[src/rtl/ex_muldiv_if.sv]
// ex_muldiv_if: request/result bundle between the ID/EX latch and the mul/div unit.
interface ex_muldiv_if #(parameter int BITS_SIZE = 32);
    logic                 i_step;
    logic                 i_start;
    logic [2:0]           i_op;
    logic [BITS_SIZE-1:0] i_rs_data;
    logic [BITS_SIZE-1:0] i_rt_data;
    logic                 o_busy;
    logic                 o_done;
    logic [BITS_SIZE-1:0] o_hi;
    logic [BITS_SIZE-1:0] o_lo;
    modport master (output i_step, i_start, i_op, i_rs_data, i_rt_data, input o_busy, o_done, o_hi, o_lo);
    modport slave  (input i_step, i_start, i_op, i_rs_data, i_rt_data, output o_busy, o_done, o_hi, o_lo);
endinterface

[src/rtl/ex_muldiv.sv]
// ex_muldiv: iterative radix-2 multiply/divide unit owning the HI/LO registers.
module ex_muldiv #(
    parameter int BITS_SIZE = 32
) (
    input logic        i_clk,
    input logic        i_reset,
    ex_muldiv_if.slave bus
);
    localparam int B  = BITS_SIZE;
    localparam int CW = $clog2(B);
    typedef enum logic [1:0] {IDLE, CALC, FINISH} state_t;
    state_t           state;
    logic [CW-1:0]    cnt;
    logic [2*B-1:0]   acc;
    logic [B-1:0]     dvs;
    logic [B-1:0]     rs_lat;
    logic             neg_q;
    logic             neg_r;
    logic             is_div;
    logic [B-1:0]     hi;
    logic [B-1:0]     lo;
    logic             done;
    logic             sgn;
    logic [B-1:0]     rs_abs;
    logic [B-1:0]     rt_abs;
    logic [B:0]       mul_sum;
    logic [B:0]       div_diff;
    logic [2*B-1:0]   prod;
    logic [B-1:0]     fin_hi;
    logic [B-1:0]     fin_lo;
    always_comb begin
        sgn      = ~bus.i_op[0];
        rs_abs   = (sgn && bus.i_rs_data[B-1]) ? -bus.i_rs_data : bus.i_rs_data;
        rt_abs   = (sgn && bus.i_rt_data[B-1]) ? -bus.i_rt_data : bus.i_rt_data;
        mul_sum  = {1'b0, acc[2*B-1:B]} + {1'b0, acc[0] ? dvs : {B{1'b0}}};
        // Remainder shifted left needs one extra bit before the trial subtract
        div_diff = acc[2*B-1:B-1] - {1'b0, dvs};
        prod     = neg_q ? -acc : acc;
        fin_hi   = !is_div ? prod[2*B-1:B] : (dvs == '0) ? rs_lat : neg_r ? -acc[2*B-1:B] : acc[2*B-1:B];
        fin_lo   = !is_div ? prod[B-1:0] : (dvs == '0) ? {B{1'b1}} : neg_q ? -acc[B-1:0] : acc[B-1:0];
    end
    always_ff @(posedge i_clk or posedge i_reset) begin
        if (i_reset) begin
            state  <= IDLE;
            cnt    <= '0;
            acc    <= '0;
            dvs    <= '0;
            rs_lat <= '0;
            neg_q  <= 1'b0;
            neg_r  <= 1'b0;
            is_div <= 1'b0;
            hi     <= '0;
            lo     <= '0;
            done   <= 1'b0;
        end else if (bus.i_step) begin
            done <= 1'b0;
            case (state)
                IDLE: if (bus.i_start) begin
                    if (bus.i_op == 3'b100) hi <= bus.i_rs_data;
                    else if (bus.i_op == 3'b101) lo <= bus.i_rs_data;
                    else if (!bus.i_op[2]) begin
                        acc    <= {{B{1'b0}}, rs_abs};
                        dvs    <= rt_abs;
                        rs_lat <= bus.i_rs_data;
                        neg_q  <= sgn & (bus.i_rs_data[B-1] ^ bus.i_rt_data[B-1]);
                        neg_r  <= sgn & bus.i_op[1] & bus.i_rs_data[B-1];
                        is_div <= bus.i_op[1];
                        cnt    <= '0;
                        state  <= CALC;
                    end
                end
                CALC: begin
                    acc   <= !is_div ? {mul_sum, acc[B-1:1]} : div_diff[B] ? {acc[2*B-2:0], 1'b0} : {div_diff[B-1:0], acc[B-2:0], 1'b1};
                    cnt   <= cnt + CW'(1);
                    state <= (cnt == CW'(B-1)) ? FINISH : CALC;
                end
                FINISH: begin
                    hi    <= fin_hi;
                    lo    <= fin_lo;
                    done  <= 1'b1;
                    state <= IDLE;
                end
                default: state <= IDLE;
            endcase
        end
    end
    assign bus.o_busy = (state != IDLE);
    assign bus.o_done = done;
    assign bus.o_hi   = hi;
    assign bus.o_lo   = lo;
endmodule

[src/flat_wrapper.sv]
// flat-port wrapper written by rule: the top's interface ports become plain ports
module ex_muldiv_flat 
#(
    parameter int BITS_SIZE = 32
)
  (i_clk, i_reset, bus_i_step, bus_i_start, bus_i_op, bus_i_rs_data, bus_i_rt_data, bus_o_busy, bus_o_done, bus_o_hi, bus_o_lo);
  ex_muldiv_if #(.BITS_SIZE(BITS_SIZE)) bus_i ();
  input logic i_clk;
  input logic i_reset;
  input wire logic [$bits(bus_i.i_step)-1:0] bus_i_step;
  input wire logic [$bits(bus_i.i_start)-1:0] bus_i_start;
  input wire logic [$bits(bus_i.i_op)-1:0] bus_i_op;
  input wire logic [$bits(bus_i.i_rs_data)-1:0] bus_i_rs_data;
  input wire logic [$bits(bus_i.i_rt_data)-1:0] bus_i_rt_data;
  output wire logic [$bits(bus_i.o_busy)-1:0] bus_o_busy;
  output wire logic [$bits(bus_i.o_done)-1:0] bus_o_done;
  output wire logic [$bits(bus_i.o_hi)-1:0] bus_o_hi;
  output wire logic [$bits(bus_i.o_lo)-1:0] bus_o_lo;
  assign bus_i.i_step = bus_i_step;
  assign bus_i.i_start = bus_i_start;
  assign bus_i.i_op = bus_i_op;
  assign bus_i.i_rs_data = bus_i_rs_data;
  assign bus_i.i_rt_data = bus_i_rt_data;
  assign bus_o_busy = bus_i.o_busy;
  assign bus_o_done = bus_i.o_done;
  assign bus_o_hi = bus_i.o_hi;
  assign bus_o_lo = bus_i.o_lo;
  ex_muldiv #(.BITS_SIZE(BITS_SIZE)) u_core (.i_clk(i_clk), .i_reset(i_reset), .bus(bus_i));
endmodule
[config.mk]
export PLATFORM = asap7
export DESIGN_NAME = ex_muldiv_flat
export DESIGN_NICKNAME = d
export VERILOG_FILES = /design/src/rtl/ex_muldiv_if.sv /design/src/rtl/ex_muldiv.sv /design/src/flat_wrapper.sv
export SDC_FILE = /design/constraint.sdc
export NUM_CORES = 1
export LEC_CHECK = 0
export ABC_AREA = 1
export BUFFER_PORTS_ARGS = -buffer_cell BUFx2_ASAP7_75t_R
export CAP_MARGIN = 20
export CORE_UTILIZATION = 60
export CORNER = TC
export CTS_CLUSTER_DIAMETER = 40
export DETAILED_ROUTE_END_ITERATION = 8
export GPL_ROUTABILITY_DRIVEN = 0
export HOLD_SLACK_MARGIN = 3.0
export PLACE_DENSITY = 0.88
export RECOVER_POWER = 100
export SLEW_MARGIN = 5
export SYNTH_ARGS = -nofsm -noshare
export SYNTH_HDL_FRONTEND = slang
export SYNTH_SLANG_ARGS = --single-unit
[constraint.sdc]
# times in ps, capacitances in fF
create_clock -name i_clk -period 920 [get_ports i_clk]
set_clock_uncertainty 15 [all_clocks]
set_input_delay 46 -clock i_clk [delete_from_list [all_inputs] [get_ports i_clk]]
set_output_delay 46 -clock i_clk [all_outputs]
set_load 2 [all_outputs]
==> impl_results.md, run 1 <==
- Critical setup path kind: flop to flop
- Reg area: 77.0 µm²
- Multi-input combinational cell area: approximately 250 µm²
- Diode count: 0
- Part of the power in registers: a little over a fifth
- CTS tree: done
- Drt drc: 0
- Clock power share: 7.2%
- M2 WL: between 2000 and 3000 µm
- Cell variety after synth: 48
- # placed instances: 3500
- Failing checks: max-capacitance violations, max-slew violations
- Total negative setup slack: 0 ps
- Net Sw Power: ~1.6 mW
- Comb pwr share: 71.6%
- Antenna-violating nets left: 0
- Fin util: 64.6%
- GRT overflow: 0
- Tightest Pin Transition: roughly 640 ps
- Worst skew pair latency: approximately 90 ps
- M4 WL: between 1500 and 2000 µm
- Clk pin slew, worst setup/hold paths: 16 ps
- Largest net degree at the start of global routing: 90
- Root Driver: BUFx8
- Outcome: finished with violations
- Hold Path Stages: 4
- # IOs: approximately 140
- Drt via density: roughly 8.1
- Finish-stage setup viols: 0
- RSZ-0062 raised after global routing: false
- Power Density: 7990 nW/µm²
- First-pass GRT wire length: around 14000 µm
- Final slew viol count: 234
- Core Region: 593 µm²
- Vias in the first global route: approximately 26000
- Layout Nets: 3536
- Sequential area share after synthesis: between 20 and 25%
- FF-to-FF path depth: 16
- H-tree Lvls: 1
- Max_cap viols: 1
- Share of the synthesized area in the top cell type: 21.4%
- WL final: about 9700 µm
- Synth warnings: 1
- Hold Crit Class: input port to flop
- Most frequent cells in the layout: INVx1, NOR2x1, AO21x1
- Clock sinks: between 200 and 250
- Initial core utilization: 60.5%
- Row Count: 90
- Port bufs: between 100 and 150
- Worst ir drop on vdd: about 0.0029 V
- Share of layout cells above drive strength 1: about a quarter
- Number of non-filler instances in the completed layout: about 3700
- Highest clock rate: ~1400 MHz
- Crit Path Max Fanout: 23
- Wire length per cell: about 2.7 µm
- Die area: about 700 µm²
- Post-Syn Area per Cell: approximately 0.11 µm²
- GRT Util Overall: between 10% and 20%
- Yosys reg bits: approximately 200
- Tmin final: 696 ps
- CP arrival: 745 ps
- CP startpoint kind: flop
- Synth area leaders: DFFASRHQNx1, OAI21x1, NOR2x1
- Via Count: around 30000
- Number of buffers created by CTS: 14
- Slew headroom: -98.7%
- Resized cells post-CTS: 0
- Period utilisation layout: 75.6%
- DR WL M3: around 4700 µm
- Final Hold Fails: 0
- Switching share of power: a little over half
- Deepest clock path buffer count: 3
- Pleak: roughly 270 nW
- Post-detail-place hpwl: around 7500 µm
- DRT Pass-1 Iters: 4
- Top FF cell, synth: DFFASRHQNx1
- Layout area overhead: 6.75%
- Internal cell power: about 1.4 mW
- Drt first-iter violations: about 650
- Die Y: 26.5 µm
- Crit. End Element: flop
- Post-Syn Area: 359 µm²
- Commonest non-fill, non-tap cell in the layout: INVx1
- Cell accounting for the most synthesized area: DFFASRHQNx1
- Syn Inst Count: 3147
- Filler instances: approximately 3100
- Tot Pwr: roughly 3.1 mW
- Ys async rst share: 100%
- Chip width: around 26 µm
- Worst EP required: between 900 and 1000 ps
==> kinds of logic (layout without fill, tap and decap cells) <==
kind of cell	Yosys count	after routing	synth area share (%)
flip-flops	203	203	21.4
XOR/XNOR	180	180	8.14
AO/OA/AOI/OAI	1071	1071	32.3
AND/OR/NAND/NOR	1071	1071	28.1
buffers and inverters	619	740	9.92
other	1	203	0.0122
adder cells (fa/ha/maj)	2	2	0.114
==> area by class of cell <==
class | instances | area share [%]
multi-input cells | 2324 | 64.2
flip-flops and latches | 203 | 20.1
repair buffers | 285 | 5.51
inverters | 432 | 5.06
tie cells | 203 | 2.32
well taps | 180 | 1.37
clock buffers | 21 | 1.33
clock inverters | 2 | 0.129
==> state kept, by name (all words and copies together) (netlist names) <==
signal	flops
u_core.bus.o_hi	32
u_core.cnt	5
u_core.dvs	32
u_core.is_div	1
u_core.state	2
u_core.rs_lat	32
u_core.bus.o_lo	32
u_core.acc	64
u_core.neg_q	1
u_core.neg_r	1
u_core.bus.o_done	1
==> worst paths after layout <==
kind                                     from                  end  slack (ps)
max reg2reg                    u_core.acc[31]       u_core.acc[60]         224
min in group asynchronous             i_reset  u_core.bus.o_lo[18]         142
min                         bus_i_rs_data[19]    u_core.rs_lat[19]           4
min reg2reg                u_core.bus.o_lo[4]   u_core.bus.o_lo[4]          43
max in group asynchronous             i_reset       u_core.acc[41]         406
max                            u_core.acc[31]       u_core.acc[60]         224
==> power groups by stage <==
| stage | Combinational, mW | Sequential (mW) | Clock, mW |
|---|---|---|---|
| floorplan | 2.04 | 0.505 | 0 |
| global placement | 2.11 | 0.643 | 0 |
| detailed placement | 2.13 | 0.645 | 0 |
| CTS | 2.15 | 0.641 | 0.219 |
| global route | 2.26 | 0.654 | 0.227 |
| finish | 2.19 | 0.648 | 0.220 |
==> cells in the mapped netlist, types with 6 or more instances <==
| cell | instances |
|---|---|
| INVx1 | 406 |
| NOR2x1 | 359 |
| AO21x1 | 325 |
| NAND2x1 | 316 |
| OAI21x1 | 316 |
| AOI21x1 | 234 |
| DFFASRHQNx1 | 203 |
| AND2x2 | 141 |
| XOR2x2 | 130 |
| OA21x2 | 125 |
| BUFx2 | 120 |
| AND3x1 | 88 |
| AOI22x1 | 51 |
| BUFx3 | 38 |
| OR3x1 | 31 |
| AND4x1 | 30 |
| NAND3x1 | 29 |
| XNOR2x2 | 27 |
| NOR2x2 | 24 |
| INVx2 | 22 |
| NAND2x2 | 22 |
| XNOR2x1 | 21 |
| BUFx4f | 13 |
| NOR3x1 | 12 |
| BUFx6f | 8 |
| AOI211x1 | 7 |
| OR4x1 | 6 |
==> worst max-delay path: stages (launching register included) <==
cell and delay (ps):
DFFASRHQNx1 86, INVx1 47, NOR2x1 28, FAx1 49, INVx1 27, AOI21x1 19
OAI21x1 13, OAI21x1 26, NAND2x1 15, AOI21x1 19, OAI21x1 17, NAND2x1 106
BUFx2 95, NOR2x1 35, NOR2x1 19, OAI21x1 13, NAND2x1 18
==> metrics by stage <==
| stage | area, µm² | setup slack [ps] | hold slack, ps |
|---|---|---|---|
| after floorplan | 368 | 302 | 38.7 |
| after global placement | 369 | 335 | 42.4 |
| after detailed placement | 369 | 321 | 43.3 |
| after CTS | 384 | 317 | 3.11 |
| after global routing | 383 | 211 | 3.40 |
| final | 383 | 224 | 4.23 |
==> repair_timing <==
item	in CTS	in global routing
setup buffers	0	0
endpoints found under the hold margin	194	1
setup endpoints to repair	0	0
hold buffers	126	1
==> layer usage <==
metal / share of wire [%] / global-route usage (%) / up-vias
M7: 0.021 / 0.0398 / -
M6: 0.23 / 0 / 4
M5: 2.3 / 2.41 / 15
M4: 18 / 5.71 / 257
M3: 49 / 33.4 / 2852
M2: 30 / 37.7 / 15800
M1: - / - / 10600
(Power assumes the default switching activity.)
==> run 2: changes to the inputs <==
--- a/config.mk
+++ b/config.mk
@@ -5,7 +5,7 @@
 export SDC_FILE = /design/constraint.sdc
 export NUM_CORES = 1
 export LEC_CHECK = 0
-export ABC_AREA = 1
+export ABC_AREA = 0
 export BUFFER_PORTS_ARGS = -buffer_cell BUFx2_ASAP7_75t_R
 export CAP_MARGIN = 20
 export CORE_UTILIZATION = 60
@@ -14,7 +14,7 @@
 export DETAILED_ROUTE_END_ITERATION = 8
 export GPL_ROUTABILITY_DRIVEN = 0
 export HOLD_SLACK_MARGIN = 3.0
-export PLACE_DENSITY = 0.88
+export PLACE_DENSITY = 0.89
 export RECOVER_POWER = 100
 export SLEW_MARGIN = 5
 export SYNTH_ARGS = -nofsm -noshare
==> constraint.sdc (replaced) <==
# times in ps, capacitances in fF
create_clock -name i_clk -period 710 [get_ports i_clk]
set_clock_uncertainty 15 [all_clocks]
set_input_delay 35.5 -clock i_clk [delete_from_list [all_inputs] [get_ports i_clk]]
set_output_delay 35.5 -clock i_clk [all_outputs]
set_load 2 [all_outputs]
==> impl_results.md, run 2 <==
- # placed instances: 2819 (-19%)
- Diode count: 0 (unchanged)
- CP arrival: 653 ps (-92 ps)
- Setup slack after layout: 119 ps (-106 ps)
- Post-Syn Area per Cell: 0.125 µm² (+10%)
- Row Count: 83 (-7.8%)
- Final Hold Fails: 0 (unchanged)
- Top FF cell, synth: DFFASRHQNx1
- Antenna-violating nets left: 0 (unchanged)
- Biggest register: u_core.acc
- CP Buf/Inv Count: 1 (-2)
- Largest net degree at the start of global routing: 157 (+74%)
- Hold_sp: bus_i_rs_data[19]
- Sequential area share after synthesis: 24.8% (+3.3 points)
- Fin util: 66.9% (+2.3 points)
- Filler instances: 2367 (-23%)
- Crit Path Max Fanout: 30 (+30%)
- Pleak: 253 nW (-7.1%)
- Max incr delay on CP: 120 ps (+15 ps)
- CTS tree: done
- Max_cap viols: 0 (-1)
- Die area: 613 µm² (-12%)
- Reg area: 77.0 µm² (unchanged)
- Part of the power in registers: 23.0% (+1.8 points)
- Synth warnings: 1 (unchanged)
- Yosys reg bits: 203 (unchanged)
- Clock sinks: 203 (unchanged)
- Deepest clock path buffer count: 3 (unchanged)
- Cell accounting for the most synthesized area: DFFASRHQNx1
- Outcome: finished with violations
- WL final: 8370 µm (-14%)
- Die Y: 24.8 µm (-6.4%)
- Core Region: 508 µm² (-14%)
- FF-to-FF path depth: 10 (-6)
- GRT overflow: 0 (unchanged)
- Period utilisation layout: 83.3% (+7.7 points)
- Drt via density: 8.78 (+8.6%)
- Drt drc: 0 (unchanged)
- RSZ-0062 raised after global routing: false
- Share of the synthesized area in the top cell type: 24.8% (+3.3 points)
- Synth cell count leaders: AO21x1, XNOR2x2, DFFASRHQNx1, BUFx2, INVx1
- Power Density: 9180 nW/µm² (+15%)
- CP startpoint kind: flop
- Worst ir drop on vdd: 0.00310 V (+5.6%)
- Layout area overhead: 9.38%
- Reg-to-reg critical path startpoint: u_core.acc[42]
- Finish-stage setup viols: 0 (unchanged)
- Worst R2R End: u_core.acc[44]
- Critical path, cell by cell: INVx1, AO22x1, AO32x1, AOI211x1, AO21x1, AND4x1, OR2x2, AND3x1, XNOR2x2, AO222x2
- Failing checks: max-slew violations
- Number of non-filler instances in the completed layout: 2996 (-18%)
- Initial core utilization: 61.1% (+0.66 points)
- Via Count: 26300 (-11%)
- Crit. End Element: flop
- CP delay by family, top: compound AO/OA/AOI/OAI gates
- Most frequent cells in the layout: AO21x1, BUFx2, XNOR2x2
- Tightest Pin Transition: 396 ps (-240 ps)
- H-tree Lvls: 1 (unchanged)
- Post-CTS setup buffers: 0 (unchanged)
- Post-detail-place hpwl: 6050 µm (-19%)
- Worst R2R Setup Slack: 119 ps (-106 ps)
- Resized cells post-CTS: 0 (unchanged)
- Comb pwr share: 67.8% (-3.8 points)
- Switching share of power: 43.4% (-10 points)
- DRT Pass-1 Iters: 4 (unchanged)
- Number of buffers created by CTS: 14 (unchanged)
- Net Sw Power: 1.35 mW (-17%)
- Clk pin slew, worst setup/hold paths: 19 ps (+3 ps)
- Multi-input combinational cell area: 212 µm² (-14%)
- Commonest non-fill, non-tap cell in the layout: AO21x1
- Dpl ws: 140 ps (-181 ps)
- Internal cell power: 1.77 mW (+24%)
- Layout Nets: 2896 (-18%)
- Critical setup path kind: flop to flop
- GRT Util Overall: 15.9% (-0.34 points)
- Root Driver: BUFx8
- Vias in the first global route: 23100 (-10%)
- Slew headroom: -23.8% (+75 points)
- Synth area leaders: DFFASRHQNx1, XNOR2x2, AO21x1
- Hold Crit Class: input port to flop
- Tmin final: 591 ps (-104 ps)
- Highest clock rate: 1690 MHz (+18%)
- Drt first-iter violations: 806 (+23%)
- Share of layout cells above drive strength 1: 42.3% (+19 points)
- Total negative setup slack: 0 ps (unchanged)
- Port bufs: 136 (unchanged)
- CP max-delay cell: DFFASRHQNx1
- Syn Inst Count: 2479 (-21%)
- Clock power share: 9.2% (+2.0 points)
- Min-Delay Endpoint: u_core.rs_lat[19]
- Chip width: 24.8 µm (-6.4%)
- Max FFs per register: 64 (unchanged)
- Ys async rst share: 100% (unchanged)
- # IOs: 137 (unchanged)
- Post-Syn Area: 311 µm² (-13%)
- First-pass GRT wire length: 12600 µm (-13%)
- Most common cell in the netlist: AO21x1
- Wire length per cell: 2.79 µm (+5.3%)
- Worst EP required: 771 ps (-198 ps)
- Final slew viol count: 229 (-2.1%)
- Worst skew pair latency: 87 ps (-4 ps)
- Hold Path Stages: 4 (unchanged)
- Cell variety after synth: 40 (-17%)
- Tot Pwr: 3.12 mW (+2.0%)
run 2: changes by cell type in the layout (fill, tap and decap cells not counted), sizes merged, moves of 47 or more:
cell / delta
AOI21: -185
AOI22: -49
INV: -253
NAND2: -195
NOR2: -276
OA211: +96
OAI21: -274
OR2: +49
OR3: +47
XNOR2: +184
XOR2: -75
run 2: what timing repair did:
item                                   CTS  global route
hold buffers                           151             2
endpoints found under the hold margin  191             7
setup endpoints to repair                0             0
run 2: worst max-delay path by stage:
stage,startpoint,depth (start not counted),to
after global routing,u_core.acc[42],10,u_core.acc[44]
after CTS,u_core.acc[39],10,u_core.acc[44]
after detailed placement,u_core.acc[39],10,u_core.acc[44]
final,u_core.acc[42],10,u_core.acc[44]
after floorplan,u_core.acc[0],18,u_core.acc[61]
after global placement,u_core.acc[0],11,u_core.acc[60]
run 2: area by class of cell:
class	instances	share of cell area, %
clock buffers	19	1.50
inverters	176	2.28
well taps	166	1.42
flip-flops and latches	203	22.6
clock inverters	4	0.120
repair buffers	323	7.14
tie cells	203	2.61
multi-input cells	1902	62.3
run 2: power groups by stage:
| stage | Combinational [mW] | Sequential (mW) | Clock (mW) |
|---|---|---|---|
| 2_1_floorplan | 1.96 | 0.574 | 0 |
| 3_3_place_gp | 2.03 | 0.710 | 0 |
| 3_5_place_dp | 2.06 | 0.716 | 0 |
| 4_1_cts | 2.08 | 0.709 | 0.285 |
| 5_1_grt | 2.17 | 0.725 | 0.296 |
| 6_report | 2.12 | 0.718 | 0.287 |
run 2: through the flow:
| step | instance area (µm²) | hold slack (ps) |
|---|---|---|
| 4_1_cts | 340 | 3.09 |
| 5_1_grt | 340 | 3.19 |
| 6_report | 340 | 3.81 |
| 3_3_place_gp | 323 | 42.6 |
| 2_1_floorplan | 320 | 15.6 |
| 3_5_place_dp | 323 | 44.1 |
run 2: worst register-to-register path: cells and delay by family (launching register included):
family,cells,stage delay [ps]
AOI/OAI and AO/OA,5,183
and+or+nand+nor,3,169
DFF,1,120
buffers and inverters,1,58
xor gates and xnor gates,1,37
run 2: cells by family (layout without fill, tap and decap cells):
kind of cell             Yosys count  count (layout)  synth area share (%)
AO/OA/AOI/OAI                    803             803                  29.0
AND/OR/NAND/NOR                  775             775                  22.7
buffers and inverters            373             522                  7.10
XOR/XNOR                         289             289                  14.9
flip-flops                       203             203                  24.8
adder cells (fa/ha/maj)           35              35                  1.52
other                              1             203                0.0141
run 2: layer usage:
layer | track usage [%] | vias to the layer above | wire (µm)
M2 | 35.8 | 13900 | 2310
M3 | 34.0 | 2920 | 4180
M5 | 3.97 | 7 | 336
M4 | 3.60 | 291 | 1530
M1 | - | 9196 | -
M6 | 0 | 2 | 4
M7 | 0.0821 | - | 4
